## src/rtl/psum_su_adder_drain.sv

```systemverilog
// Spatial-unrolling psum adder and drain controller: reduces NUM_PE psum lanes per RF entry and streams them to the GB.
// Build option: define SU_ADDER_SAT_EN for a saturating reduction; without it the wide sum wraps.
module psum_su_adder_drain #(
  parameter int DATA_BITWIDTH    = 16,
  parameter int ADDR_BITWIDTH    = 2,
  parameter int DEPTH            = 4,
  parameter int NUM_PE           = 4,
  parameter int GB_ADDR_BITWIDTH = 8
) (
  input  logic                            clk,
  input  logic                            reset,
  input  logic                            start,
  input  logic [GB_ADDR_BITWIDTH-1:0]     gb_base_addr,
  input  logic [NUM_PE*DATA_BITWIDTH-1:0] psum_in,
  output logic [ADDR_BITWIDTH-1:0]        addr_from_su_adder,
  output logic                            gb_valid,
  input  logic                            gb_ready,
  output logic [DATA_BITWIDTH-1:0]        gb_data,
  output logic [GB_ADDR_BITWIDTH-1:0]     gb_addr,
  output logic                            busy,
  output logic                            done
);

  localparam int SUM_W = DATA_BITWIDTH + $clog2(NUM_PE);
  localparam logic [ADDR_BITWIDTH-1:0] LAST_IDX = ADDR_BITWIDTH'(DEPTH - 1);

  typedef enum logic [1:0] {
    IDLE   = 2'd0,
    PRIME  = 2'd1,
    STREAM = 2'd2,
    DRAIN  = 2'd3
  } state_e;

  state_e                        state_q, state_d;
  logic [ADDR_BITWIDTH-1:0]      rd_idx_q, rd_idx_d;
  logic [GB_ADDR_BITWIDTH-1:0]   base_q, base_d;
  logic                          gb_valid_q, gb_valid_d;
  logic [DATA_BITWIDTH-1:0]      gb_data_q, gb_data_d;
  logic [GB_ADDR_BITWIDTH-1:0]   gb_addr_q, gb_addr_d;
  logic                          busy_q, busy_d;
  logic                          done_q, done_d;
  logic                          accept;

  // Sign-extend every lane into a guard-bit-wide accumulator, then narrow to the GB data width.
  function automatic logic [DATA_BITWIDTH-1:0] reduce_psum(
    input logic [NUM_PE*DATA_BITWIDTH-1:0] lanes
  );
    logic signed [SUM_W-1:0] sum;
`ifdef SU_ADDER_SAT_EN
    logic signed [SUM_W-1:0] sat_max;
    logic signed [SUM_W-1:0] sat_min;
`endif
    sum = '0;
    for (int p = 0; p < NUM_PE; p++) begin
      sum = sum + SUM_W'($signed(lanes[p*DATA_BITWIDTH +: DATA_BITWIDTH]));
    end
`ifdef SU_ADDER_SAT_EN
    sat_max = {{(SUM_W-DATA_BITWIDTH+1){1'b0}}, {(DATA_BITWIDTH-1){1'b1}}};
    sat_min = {{(SUM_W-DATA_BITWIDTH+1){1'b1}}, {(DATA_BITWIDTH-1){1'b0}}};
    if (sum > sat_max) begin
      reduce_psum = sat_max[DATA_BITWIDTH-1:0];
    end else if (sum < sat_min) begin
      reduce_psum = sat_min[DATA_BITWIDTH-1:0];
    end else begin
      reduce_psum = sum[DATA_BITWIDTH-1:0];
    end
`else
    reduce_psum = sum[DATA_BITWIDTH-1:0];
`endif
  endfunction

  assign accept = !gb_valid_q || gb_ready;

  // Next-state, capture and RF read-address logic.
  always_comb begin
    state_d            = state_q;
    rd_idx_d           = rd_idx_q;
    base_d             = base_q;
    gb_valid_d         = gb_valid_q;
    gb_data_d          = gb_data_q;
    gb_addr_d          = gb_addr_q;
    busy_d             = busy_q;
    done_d             = 1'b0;
    addr_from_su_adder = '0;
    case (state_q)
      IDLE: begin
        if (start) begin
          base_d   = gb_base_addr;
          rd_idx_d = '0;
          busy_d   = 1'b1;
          state_d  = PRIME;
        end else begin
          state_d = IDLE;
        end
      end
      PRIME: begin
        state_d = STREAM;
      end
      STREAM: begin
        // A stall keeps the address on the pending entry so the RF re-presents it.
        if (accept) begin
          gb_data_d          = reduce_psum(psum_in);
          gb_addr_d          = base_q + GB_ADDR_BITWIDTH'(rd_idx_q);
          gb_valid_d         = 1'b1;
          rd_idx_d           = rd_idx_q + ADDR_BITWIDTH'(1);
          addr_from_su_adder = rd_idx_q + ADDR_BITWIDTH'(1);
          if (rd_idx_q == LAST_IDX) begin
            state_d = DRAIN;
          end else begin
            state_d = STREAM;
          end
        end else begin
          addr_from_su_adder = rd_idx_q;
        end
      end
      DRAIN: begin
        if (gb_valid_q && gb_ready) begin
          gb_valid_d = 1'b0;
          done_d     = 1'b1;
          busy_d     = 1'b0;
          state_d    = IDLE;
        end else begin
          state_d = DRAIN;
        end
      end
      default: begin
        state_d = IDLE;
      end
    endcase
  end

  // State and output registers.
  always_ff @(posedge clk or posedge reset) begin
    if (reset) begin
      state_q    <= IDLE;
      rd_idx_q   <= '0;
      base_q     <= '0;
      gb_valid_q <= 1'b0;
      gb_data_q  <= '0;
      gb_addr_q  <= '0;
      busy_q     <= 1'b0;
      done_q     <= 1'b0;
    end else begin
      state_q    <= state_d;
      rd_idx_q   <= rd_idx_d;
      base_q     <= base_d;
      gb_valid_q <= gb_valid_d;
      gb_data_q  <= gb_data_d;
      gb_addr_q  <= gb_addr_d;
      busy_q     <= busy_d;
      done_q     <= done_d;
    end
  end

  assign gb_valid = gb_valid_q;
  assign gb_data  = gb_data_q;
  assign gb_addr  = gb_addr_q;
  assign busy     = busy_q;
  assign done     = done_q;

endmodule

```

## config.mk

```make
export PLATFORM = ihp-sg13g2
export DESIGN_NAME = psum_su_adder_drain
export DESIGN_NICKNAME = d
export VERILOG_FILES = /design/src/rtl/psum_su_adder_drain.sv
export SDC_FILE = /design/constraint.sdc
export NUM_CORES = 1
export LEC_CHECK = 0
export BUFFER_PORTS_ARGS = -buffer_cell sg13g2_buf_1
export CORE_ASPECT_RATIO = 1.25
export CORE_MARGIN = 20
export CORE_UTILIZATION = 55
export DETAILED_ROUTE_END_ITERATION = 10
export GPL_TIMING_DRIVEN = 0
export PLACE_DENSITY_LB_ADDON = 0.05
export SLEW_MARGIN = 10
export SYNTH_ARGS = -nofsm -noshare
export SYNTH_HDL_FRONTEND = slang
export SYNTH_SLANG_ARGS = --single-unit
```

## constraint.sdc

```tcl
create_clock -name clk -period 2.45 [get_ports clk]
set_input_delay 0.3675 -clock clk [delete_from_list [all_inputs] [get_ports clk]]
set_output_delay 0.3675 -clock clk [all_outputs]
set_load 0.005 [all_outputs]
```

==> results of run 1 <==
[final cells by class]
type | count | area (µm²) | area share
repair buffers | 124 | 914 | 0.120
clock buffers | 9 | 131 | 0.0172
clock inverters | 1 | 5.44 | 0.000715
multi-input cells | 403 | 4360 | 0.572
inverters | 18 | 98.0 | 0.0129
plain buffers | 20 | 200 | 0.0262
flip-flops and latches | 39 | 1910 | 0.251
[power by group]
group | switching, µW | internal (µW)
combinational | 701 | 609
clock | 133 | 136
sequential | 98.5 | 1290
[per-layer routing]
metal | part of all wire | wire, µm
Metal4 | 0.028 | 361
Metal2 | 0.58 | 7560
Metal3 | 0.39 | 5050
Metal5 | 0 | 0
[flip-flops by register name, indices dropped and copies added (netlist names)]
register / count
done: 1
gb_data: 16
rd_idx_q: 2
gb_valid: 1
state_q: 2
busy: 1
base_q: 8
gb_addr: 8
[through the flow]
step	worst slack (ns)	cell area (µm²)
floorplan	0.280	6540
global placement	-0.0520	7260
detailed placement	-0.0890	7360
CTS	0.142	7490
global route	0.00502	7620
finish	0.178	7620
[how the worst max path moves through the flow]
stage / from / end / slack (ns) / cells past startpoint
floorplan: psum_in[20] / gb_data[15] / 0.28 / 14
global placement: psum_in[20] / gb_data[14] / -0.05 / 15
detailed placement: psum_in[36] / gb_data[14] / -0.09 / 15
CTS: psum_in[36] / gb_data[14] / 0.14 / 15
global route: psum_in[33] / gb_data[14] / 0.005 / 16
finish: psum_in[36] / gb_data[15] / 0.18 / 18
[synthesized netlist by cell type, types with 13 or more instances]
cell	number
a21o_1	14
a21oi_1	31
and2_1	17
dfrbpq_1	39
inv_1	18
mux2_1	13
nand2_1	65
nand3_1	14
nor2_1	30
o21ai_1	61
xnor2_1	72
xor2_1	17
[worst max-delay path: cells and delay by family]
family / cells / cell delay, ns
compound gates: 8 / 0.88
xor+xnor: 2 / 0.26
buf+inv: 5 / 0.53
simple gates: 3 / 0.31
[logic make-up after synthesis]
kind of cell    after synthesis  share of synthesized area
flops                        39                      0.292
xor+xnor                     89                      0.197
buf+inv                      38                     0.0455
simple gates                175                      0.234
mux                          13                     0.0360
compound gates              126                      0.195
[repair_timing]
action                                  in CTS  in global routing
resized for setup                            0                  8
setup buffers                                0                 12
hold buffers                                 0                  0
endpoints found under the setup margin       0                  3
==> impl_metrics.yaml, run 1 <==
clock_tree:
  clk_latency_ns: 0.22
  clockBufferDepth: 2
  cts_sinks: 39
  clk_pin_slew_ns: 0.04
  numCtsBuffers: 9
  cts_tree: "done"
  ctsHtreeMaxLevel: 3
  cts-root-buf: "buf_4"
synth:
  ys_types: 33
  synthesis.nets: 556
  yosysTopAreaCellShare: 0.292
  yosys.area.top_type: "dfrbpq_1"
  netlist_area_um2: 6540
  synth_area_per_cell_um2: 13.6
  synth_warnings: 1
  synth_ff_type: "dfrbpq_1"
  synth_cells: 480
  ys_seq_area_frac: 0.292
  yosys_register_bits: 39
  synth_area_leaders: "dfrbpq_1 (29%), xnor2_1 (16%), o21ai_1 (8.5%), nand2_1 (7.2%), a21oi_1 (4.3%)"
grt:
  metal4_usage: 0
  grt_start_max_net_pins: 9
  top_usage_layer: "Metal2"
  grt_overflow: 0
  grt_pass1_wl_mm: 20.8
  metal3_usage: 0.109
  antenna_found_initial: 0
  grt_pass1_vias: 3414
  grtUsageTotal: 0.0797
  metal2_usage: 0.226
timing:
  final_hold_viol_count: 0
  tightest_slew_ns: 0.321
  fin_hold_ws_ns: 0.283
  fin_tns_setup_ns: 0
  drv_fanout: 0
  fmax_mhz: 440
  rsz0062_at_grt: "false"
  fin_skew_ns: 0.00476
  fin_crit_ns: 2.27
  slew_headroom: 0.872
  finalMaxSlewViolations: 0
  min_period_over_period: 0.927
  finalSetupViolCount: 0
worst_setup_path:
  worstPathRequired_ns: 2.55
  crit_path_max_fanout: 5
  crit_slowest_cell: "a221oi_1"
  r2r_setup_slack_ns: 1.08
  path_cells: "buf_2, or2_1, a221oi_1, buf_2, xor2_1, a22oi_1, o21ai_1, a221oi_1, buf_2, or2_1, a221oi_1, buf_4, buf_1, o21ai_1, a21oi_1, nor3_2, xnor2_1, o21ai_1"
  reg2regPathDepth: 10
  rr_endpoint: "gb_addr[7]"
  end_kind: "flip-flop"
  worstSetupStartpointType: "input port"
  crit_type: "input port to flip-flop"
  cp.arrival_ns: 2.37
  rr_startpoint: "rd_idx_q[0]"
  cpPeakStageDelay_ns: 0.19
die:
  core_um2: 11400
  start_util: 0.576
  tap-cell-count: 0
  fp-row-count: 31
  dieArea_um2: 22300
  die_x_um: 138
  ios: 105
  die_height_um: 162
drt:
  wirelength_mm: 13.0
  num_vias: 3539
  wl_per_cell_um: 21.1
  drc_errors: 0
  ant_nets: 0
  viasPerCell: 5.76
  initialDrtViolationCount: 165
  drt_first_pass_iters: 4
final_layout:
  layout-drive-gt1-share: 0.0537
  nNetsFinal: 691
  instances_no_fill: 614
  layout_common_cells: "buf_1 (130), xnor2_1 (72), nand2_1 (64)"
  final_core_util: 0.670
  final_common_cell: "buf_1"
  syn2layout_area_growth_pct: 16.4
  fill_cells: 626
  n_antenna_cell: 0
power_and_ir_drop:
  total_power_uw: 2970
  peakVddDrop_mv: 5.49
  leakage_uw: 0.268
  p_per_area_nw_per_um2: 390
place:
  io_buffer_count: 99
  dp_hpwl_mm: 10.9
  placed_cells: 592
  gp_congestion: 0.551
worst_hold_path:
  hp-start: "gb_data[13]"
  hold-path-endpoint: "gb_data[13]"
  hp-class: "flip-flop to flip-flop"
  hold_path_depth: 2
run:
  max_cap_viol_count: 0
run_status:
  status: "finished, final reports clean"
No activity file was read; power rests on OpenSTA's default activity.
==> inputs of run 2 (changes only) <==
--- a/config.mk
+++ b/config.mk
@@ -5,13 +5,15 @@
 export SDC_FILE = /design/constraint.sdc
 export NUM_CORES = 1
 export LEC_CHECK = 0
+export ABC_AREA = 1
 export BUFFER_PORTS_ARGS = -buffer_cell sg13g2_buf_1
 export CORE_ASPECT_RATIO = 1.25
 export CORE_MARGIN = 20
-export CORE_UTILIZATION = 55
+export CORE_UTILIZATION = 54
 export DETAILED_ROUTE_END_ITERATION = 10
 export GPL_TIMING_DRIVEN = 0
 export PLACE_DENSITY_LB_ADDON = 0.05
+export REMOVE_ABC_BUFFERS = 1
 export SLEW_MARGIN = 10
 export SYNTH_ARGS = -nofsm -noshare
 export SYNTH_HDL_FRONTEND = slang
==> impl_metrics.yaml, run 2 <==
drt:
  wirelength_mm: 10.3
  routed-wl-metal4_um: 189
  routed-wl-metal3_mm: 3.85
  drt-metal2-wl_mm: 6.30
  drc_errors: 0
  viasPerCell: 4.99
  ant_nets: 0
  wl_per_cell_um: 18.3
  initialDrtViolationCount: 114
  drt_first_pass_iters: 5
  num_vias: 2822
grt:
  grtUsageTotal: 0.0725
  grt_pass1_wl_mm: 16.8
  grt_overflow: 0
  antenna_found_initial: 0
  grt_start_max_net_pins: 9
  grt_pass1_vias: 2870
final_layout:
  layout_common_cells: "buf_1 (121), nand2_1 (64), a21oi_1 (52)"
  final_core_util: 0.659
  fill_cells: 577
  nNetsFinal: 642
  syn2layout_area_growth_pct: 17.3
  largest_reg_flops: 16
  n_antenna_cell: 0
  final_common_cell: "buf_1"
  layout-drive-gt1-share: 0.0637
run_status:
  status: "finished, final reports clean"
timing:
  fin_ws_ns: 0.283
  drv_fanout: 0
  min_period_over_period: 0.884
  rsz0062_at_grt: "false"
  finalMaxSlewViolations: 0
  tightest_slew_ns: 0.240
  fin_skew_ns: 0.00195
  fmax_mhz: 461
  final_hold_viol_count: 0
  fin_crit_ns: 2.17
  slew_headroom: 0.904
  finalSetupViolCount: 0
worst_hold_path:
  hp-class: "flip-flop to flip-flop"
  hp-start: "gb_data[1]"
die:
  dieArea_um2: 20100
  start_util: 0.562
  tap-cell-count: 0
  die_x_um: 131
  core_um2: 9940
  ios: 105
  fp-row-count: 29
  die_height_um: 154
power_and_ir_drop:
  p_clk_frac: 0.100
  sw_frac_of_total: 0.303
  p_per_area_nw_per_um2: 413
  seqPwrFrac: 0.507
  p_sw_uw: 820
  p_comb_frac: 0.393
  peakVddDrop_mv: 5.42
  total_power_uw: 2710
  leakage_uw: 0.236
  internal_power_uw: 1880
worst_setup_path:
  rr_startpoint: "state_q[1]"
  crit_slowest_cell: "o21ai_1"
  crit_top_cell: "nand2_2"
  cp.arrival_ns: 2.27
  cpPeakStageDelay_ns: 0.19
  critPathLaunch: "psum_in[1]"
  path_cells: "buf_1, xnor2_1, nand2b_1, nand2_2, nand2b_1, nand3_1, nand3_1, o21ai_1, nand2_2, nand2_2, nand2_2, nand2_2, nand2_2, nand3_1, nand3_1, nand2_2, nand3_1, nand3_1, nand3_1, nand2_2, nand2_2, nand2b_2, nand3_1, nand2_1"
  end_kind: "flip-flop"
  crit_path_max_fanout: 3
  crit_family: "simple AND/OR/NAND/NOR gates"
  worstPathBufferInverterCount: 1
  crit_type: "input port to flip-flop"
  worstSetupStartpointType: "input port"
  worstPathRequired_ns: 2.55
clock_tree:
  cts-root-buf: "buf_4"
  clk_pin_slew_ns: 0.04
  ctsHtreeMaxLevel: 3
  cts_tree: "done"
  ctsResizeCount: 0
  cts_setup_buffers: 0
  clk_latency_ns: 0.22
  clockBufferDepth: 2
  numCtsBuffers: 9
  cts_sinks: 39
  holdBufCountCts: 0
synth:
  synth_warnings: 1
  synth_area_leaders: "dfrbpq_1 (34%), xnor2_1 (12%), a21oi_1 (8.4%), nand2_1 (8.3%), nor2_1 (5.7%)"
  synth_area_per_cell_um2: 12.7
  synth_cells: 440
  yosys_register_bits: 39
  ys_types: 24
  yosysTopAreaCellShare: 0.342
  synth_ff_type: "dfrbpq_1"
  yosysMostFrequentCell: "nand2_1"
  yosys.area.top_type: "dfrbpq_1"
  netlist_area_um2: 5590
  ys_seq_area_frac: 0.342
  synthTopCellsByCount: "nand2_1 (64), a21oi_1 (52), inv_1 (48), xnor2_1 (45), nor2_1 (44)"
place:
  gp_congestion: 0.532
  pre_cts_slack_ns: 0.0429
  dp_hpwl_mm: 8.99
  io_buffer_count: 104
run:
  max_cap_viol_count: 0
## run 2: final timing paths
kind | slack [ns] | endpoint | cells past startpoint
max reg2reg | 0.84 | gb_addr[5] | 11
max in group asynchronous | 1.53 | gb_data[4] | 5
min in group asynchronous | 0.62 | state_q[1] | 4
min | 0.29 | gb_data[1] | 2
min reg2reg | 0.29 | gb_data[1] | 2
max | 0.28 | gb_data[14] | 24
## run 2: power by group through the flow
| stage | registers [µW] | logic [µW] | clock network [µW] |
|---|---|---|---|
| 6_report | 1370 | 1060 | 271 |
| 3_5_place_dp | 1380 | 1080 | 0 |
| 3_3_place_gp | 1380 | 1030 | 0 |
| 2_1_floorplan | 1380 | 734 | 0 |
| 5_1_grt | 1400 | 1220 | 300 |
| 4_1_cts | 1380 | 1080 | 278 |
## run 2: stage by stage
step	cell area [µm²]	std cells	hold WS, ns	setup TNS, ns
after CTS	6560	565	0.295	0
after floorplan	5540	434	0.275	0
after global routing	6560	565	0.294	0
final	6560	565	0.294	0
after detailed placement	6420	555	0.283	0
after global placement	6300	538	0.276	-0.331
## run 2: layout make-up
| class | instances | area [µm²] | share of cell area |
|---|---|---|---|
| multi-input cells | 345 | 3360 | 0.512 |
| flip-flops and latches | 39 | 1910 | 0.291 |
| repair buffers | 121 | 878 | 0.134 |
| inverters | 50 | 276 | 0.0421 |
| clock buffers | 9 | 131 | 0.0199 |
| clock inverters | 1 | 5.44 | 0.000830 |
## run 2: worst reg2reg max path, stage delays in order, from the launching register on
cell      delay (ns)
dfrbpq_1        0.19
inv_1           0.06
nor2_1          0.10
inv_1           0.06
nor2_1          0.06
buf_1           0.11
buf_1           0.13
buf_1           0.15
buf_1           0.18
inv_1           0.18
nor3_1          0.16
a21o_1          0.11
## run 2: logic make-up after synthesis
kind of cell,after synthesis,synth area share
multiplexers,4,0.0130
flip-flops,39,0.342
AO/OA/AOI/OAI,72,0.119
AND/OR/NAND/NOR,210,0.315
buffers and inverters,56,0.0575
XOR/XNOR,59,0.153
## run 2: metal layers
layer,GRT usage,vias up,share of wire
Metal3,0.0974,32,0.37
Metal5,0,-,0
Metal2,0.207,1110,0.61
Metal4,0,0,0.018
Metal1,-,1680,-
==> inputs of run 3 (changes only) <==
--- a/config.mk
+++ b/config.mk
@@ -5,11 +5,10 @@
 export SDC_FILE = /design/constraint.sdc
 export NUM_CORES = 1
 export LEC_CHECK = 0
-export ABC_AREA = 1
 export BUFFER_PORTS_ARGS = -buffer_cell sg13g2_buf_1
 export CORE_ASPECT_RATIO = 1.25
 export CORE_MARGIN = 20
-export CORE_UTILIZATION = 54
+export CORE_UTILIZATION = 55
 export DETAILED_ROUTE_END_ITERATION = 10
 export GPL_TIMING_DRIVEN = 0
 export PLACE_DENSITY_LB_ADDON = 0.05
==> impl_metrics.yaml, run 3 (synthesis results as in run 1) <==
clock_tree:
  clockBufferDepth: 2
  cts_tree: "done"
  numCtsBuffers: 9
  holdBufCountCts: 0
  cts-root-buf: "buf_4"
  clk_pin_slew_ns: 0.04
  cts_sinks: 39
  ctsHtreeMaxLevel: 3
  clk_latency_ns: 0.23
final_layout:
  nNetsFinal: 671
  layout_common_cells: "buf_1 (122), xnor2_1 (72), nand2_1 (65)"
  layout-drive-gt1-share: 0.0320
  n_antenna_cell: 0
  largest_reg_flops: 16
  final_common_cell: "buf_1"
  fill_cells: 627
  syn2layout_area_growth_pct: 12.8
timing:
  min_period_over_period: 0.927
  finalMaxSlewViolations: 0
  tightest_slew_ns: 0.317
  drv_fanout: 0
  fin_crit_ns: 2.27
  fmax_mhz: 440
  slew_headroom: 0.874
  finalSetupViolCount: 0
  fin_skew_ns: 0.00330
  fin_ws_ns: 0.178
  final_hold_viol_count: 0
power_and_ir_drop:
  peakVddDrop_mv: 7.01
  leakage_uw: 0.280
  total_power_uw: 2880
  p_per_area_nw_per_um2: 390
worst_setup_path:
  critPathLaunch: "psum_in[20]"
  worstPathRequired_ns: 2.55
  rr_startpoint: "rd_idx_q[0]"
  cp.arrival_ns: 2.37
  end_kind: "flip-flop"
  crit_path_max_fanout: 5
  crit_type: "input port to flip-flop"
  worstSetupStartpointType: "input port"
place:
  dp_hpwl_mm: 10.3
  gp_congestion: 0.537
  io_buffer_count: 104
  pre_cts_slack_ns: -0.220
run_status:
  status: "finished, final reports clean"
drt:
  drc_errors: 0
  viasPerCell: 5.75
  routed-wl-metal4_um: 249
  drt-metal2-wl_mm: 6.96
  wirelength_mm: 11.9
  num_vias: 3416
  initialDrtViolationCount: 137
  drt_first_pass_iters: 4
  routed-wl-metal3_mm: 4.72
  ant_nets: 0
  wl_per_cell_um: 20.1
die:
  core_um2: 11400
  die_x_um: 138
  ios: 105
  start_util: 0.576
  fp-row-count: 31
  dieArea_um2: 22300
  tap-cell-count: 0
  die_height_um: 162
grt:
  grt_pass1_wl_mm: 19.9
  grt_start_max_net_pins: 9
  grt_pass1_vias: 3357
  antenna_found_initial: 0
  grtUsageTotal: 0.0760
  grt_overflow: 0
worst_hold_path:
  hp-start: "gb_addr[0]"
  hp-class: "flip-flop to flip-flop"
run:
  max_cap_viol_count: 0
-- run 3: where the power goes --
part / switching, µW / total, µW / internal [µW]
clock network: 137 / 273 / 136
registers: 119 / 1410 / 1290
logic: 639 / 1200 / 557
-- run 3: routing by layer --
metal | up-vias | global-route usage | part of all wire
Metal2 | 1455 | 0.214 | 0.58
Metal1 | 1898 | - | -
Metal3 | 63 | 0.105 | 0.40
Metal5 | - | 0 | 0
Metal4 | 0 | 0 | 0.021
-- run 3: worst max-delay path, stage by stage --
cell and delay, ns:
buf_1 0.10, o21ai_1 0.11, a221oi_1 0.17, buf_2 0.12
xor2_1 0.20, nand2_1 0.10, and3_1 0.11, a221oi_1 0.20
a21oi_2 0.12, a221oi_1 0.15, buf_2 0.14, nor3_1 0.07
nor4_2 0.16, nor3_2 0.07, xnor2_1 0.10, o21ai_1 0.08
-- run 3: repair_timing --
action,in CTS,in global routing
gates resized for setup,0,0
setup buffers,0,3
setup endpoints to repair,0,4
-- run 3: final cells by class --
class | instances | area, µm² | area share
Inverter | 18 | 98.0 | 0.0133
Clock buffer | 9 | 131 | 0.0177
Sequential cell | 39 | 1910 | 0.259
Timing Repair Buffer | 124 | 904 | 0.122
Multi-Input combinational cell | 403 | 4340 | 0.587
Clock inverter | 1 | 5.44 | 0.000737
-- run 3: worst paths after layout --
path,end,slack [ns],cells past startpoint
hold reg to reg,gb_addr[0],0.28,2
setup reg to reg,gb_addr[7],1.15,9
min in group asynchronous,gb_addr[2],0.51,3
max in group asynchronous,base_q[5],1.59,4
setup / recovery,gb_data[15],0.18,16
hold / removal,gb_addr[0],0.28,2
-- run 3: through the flow --
stage | utilization | cells | instance area, µm² | setup TNS (ns) | hold WS (ns)
2_1_floorplan | - | 460 | 6340 | 0 | 0.270
3_3_place_gp | 0.625 | 564 | 7100 | -0.494 | 0.269
3_5_place_dp | 0.636 | 581 | 7220 | -0.526 | 0.274
4_1_cts | 0.648 | 591 | 7360 | 0 | 0.285
5_1_grt | 0.650 | 594 | 7380 | -0.0621 | 0.296
6_report | 0.650 | 594 | 7380 | 0 | 0.279
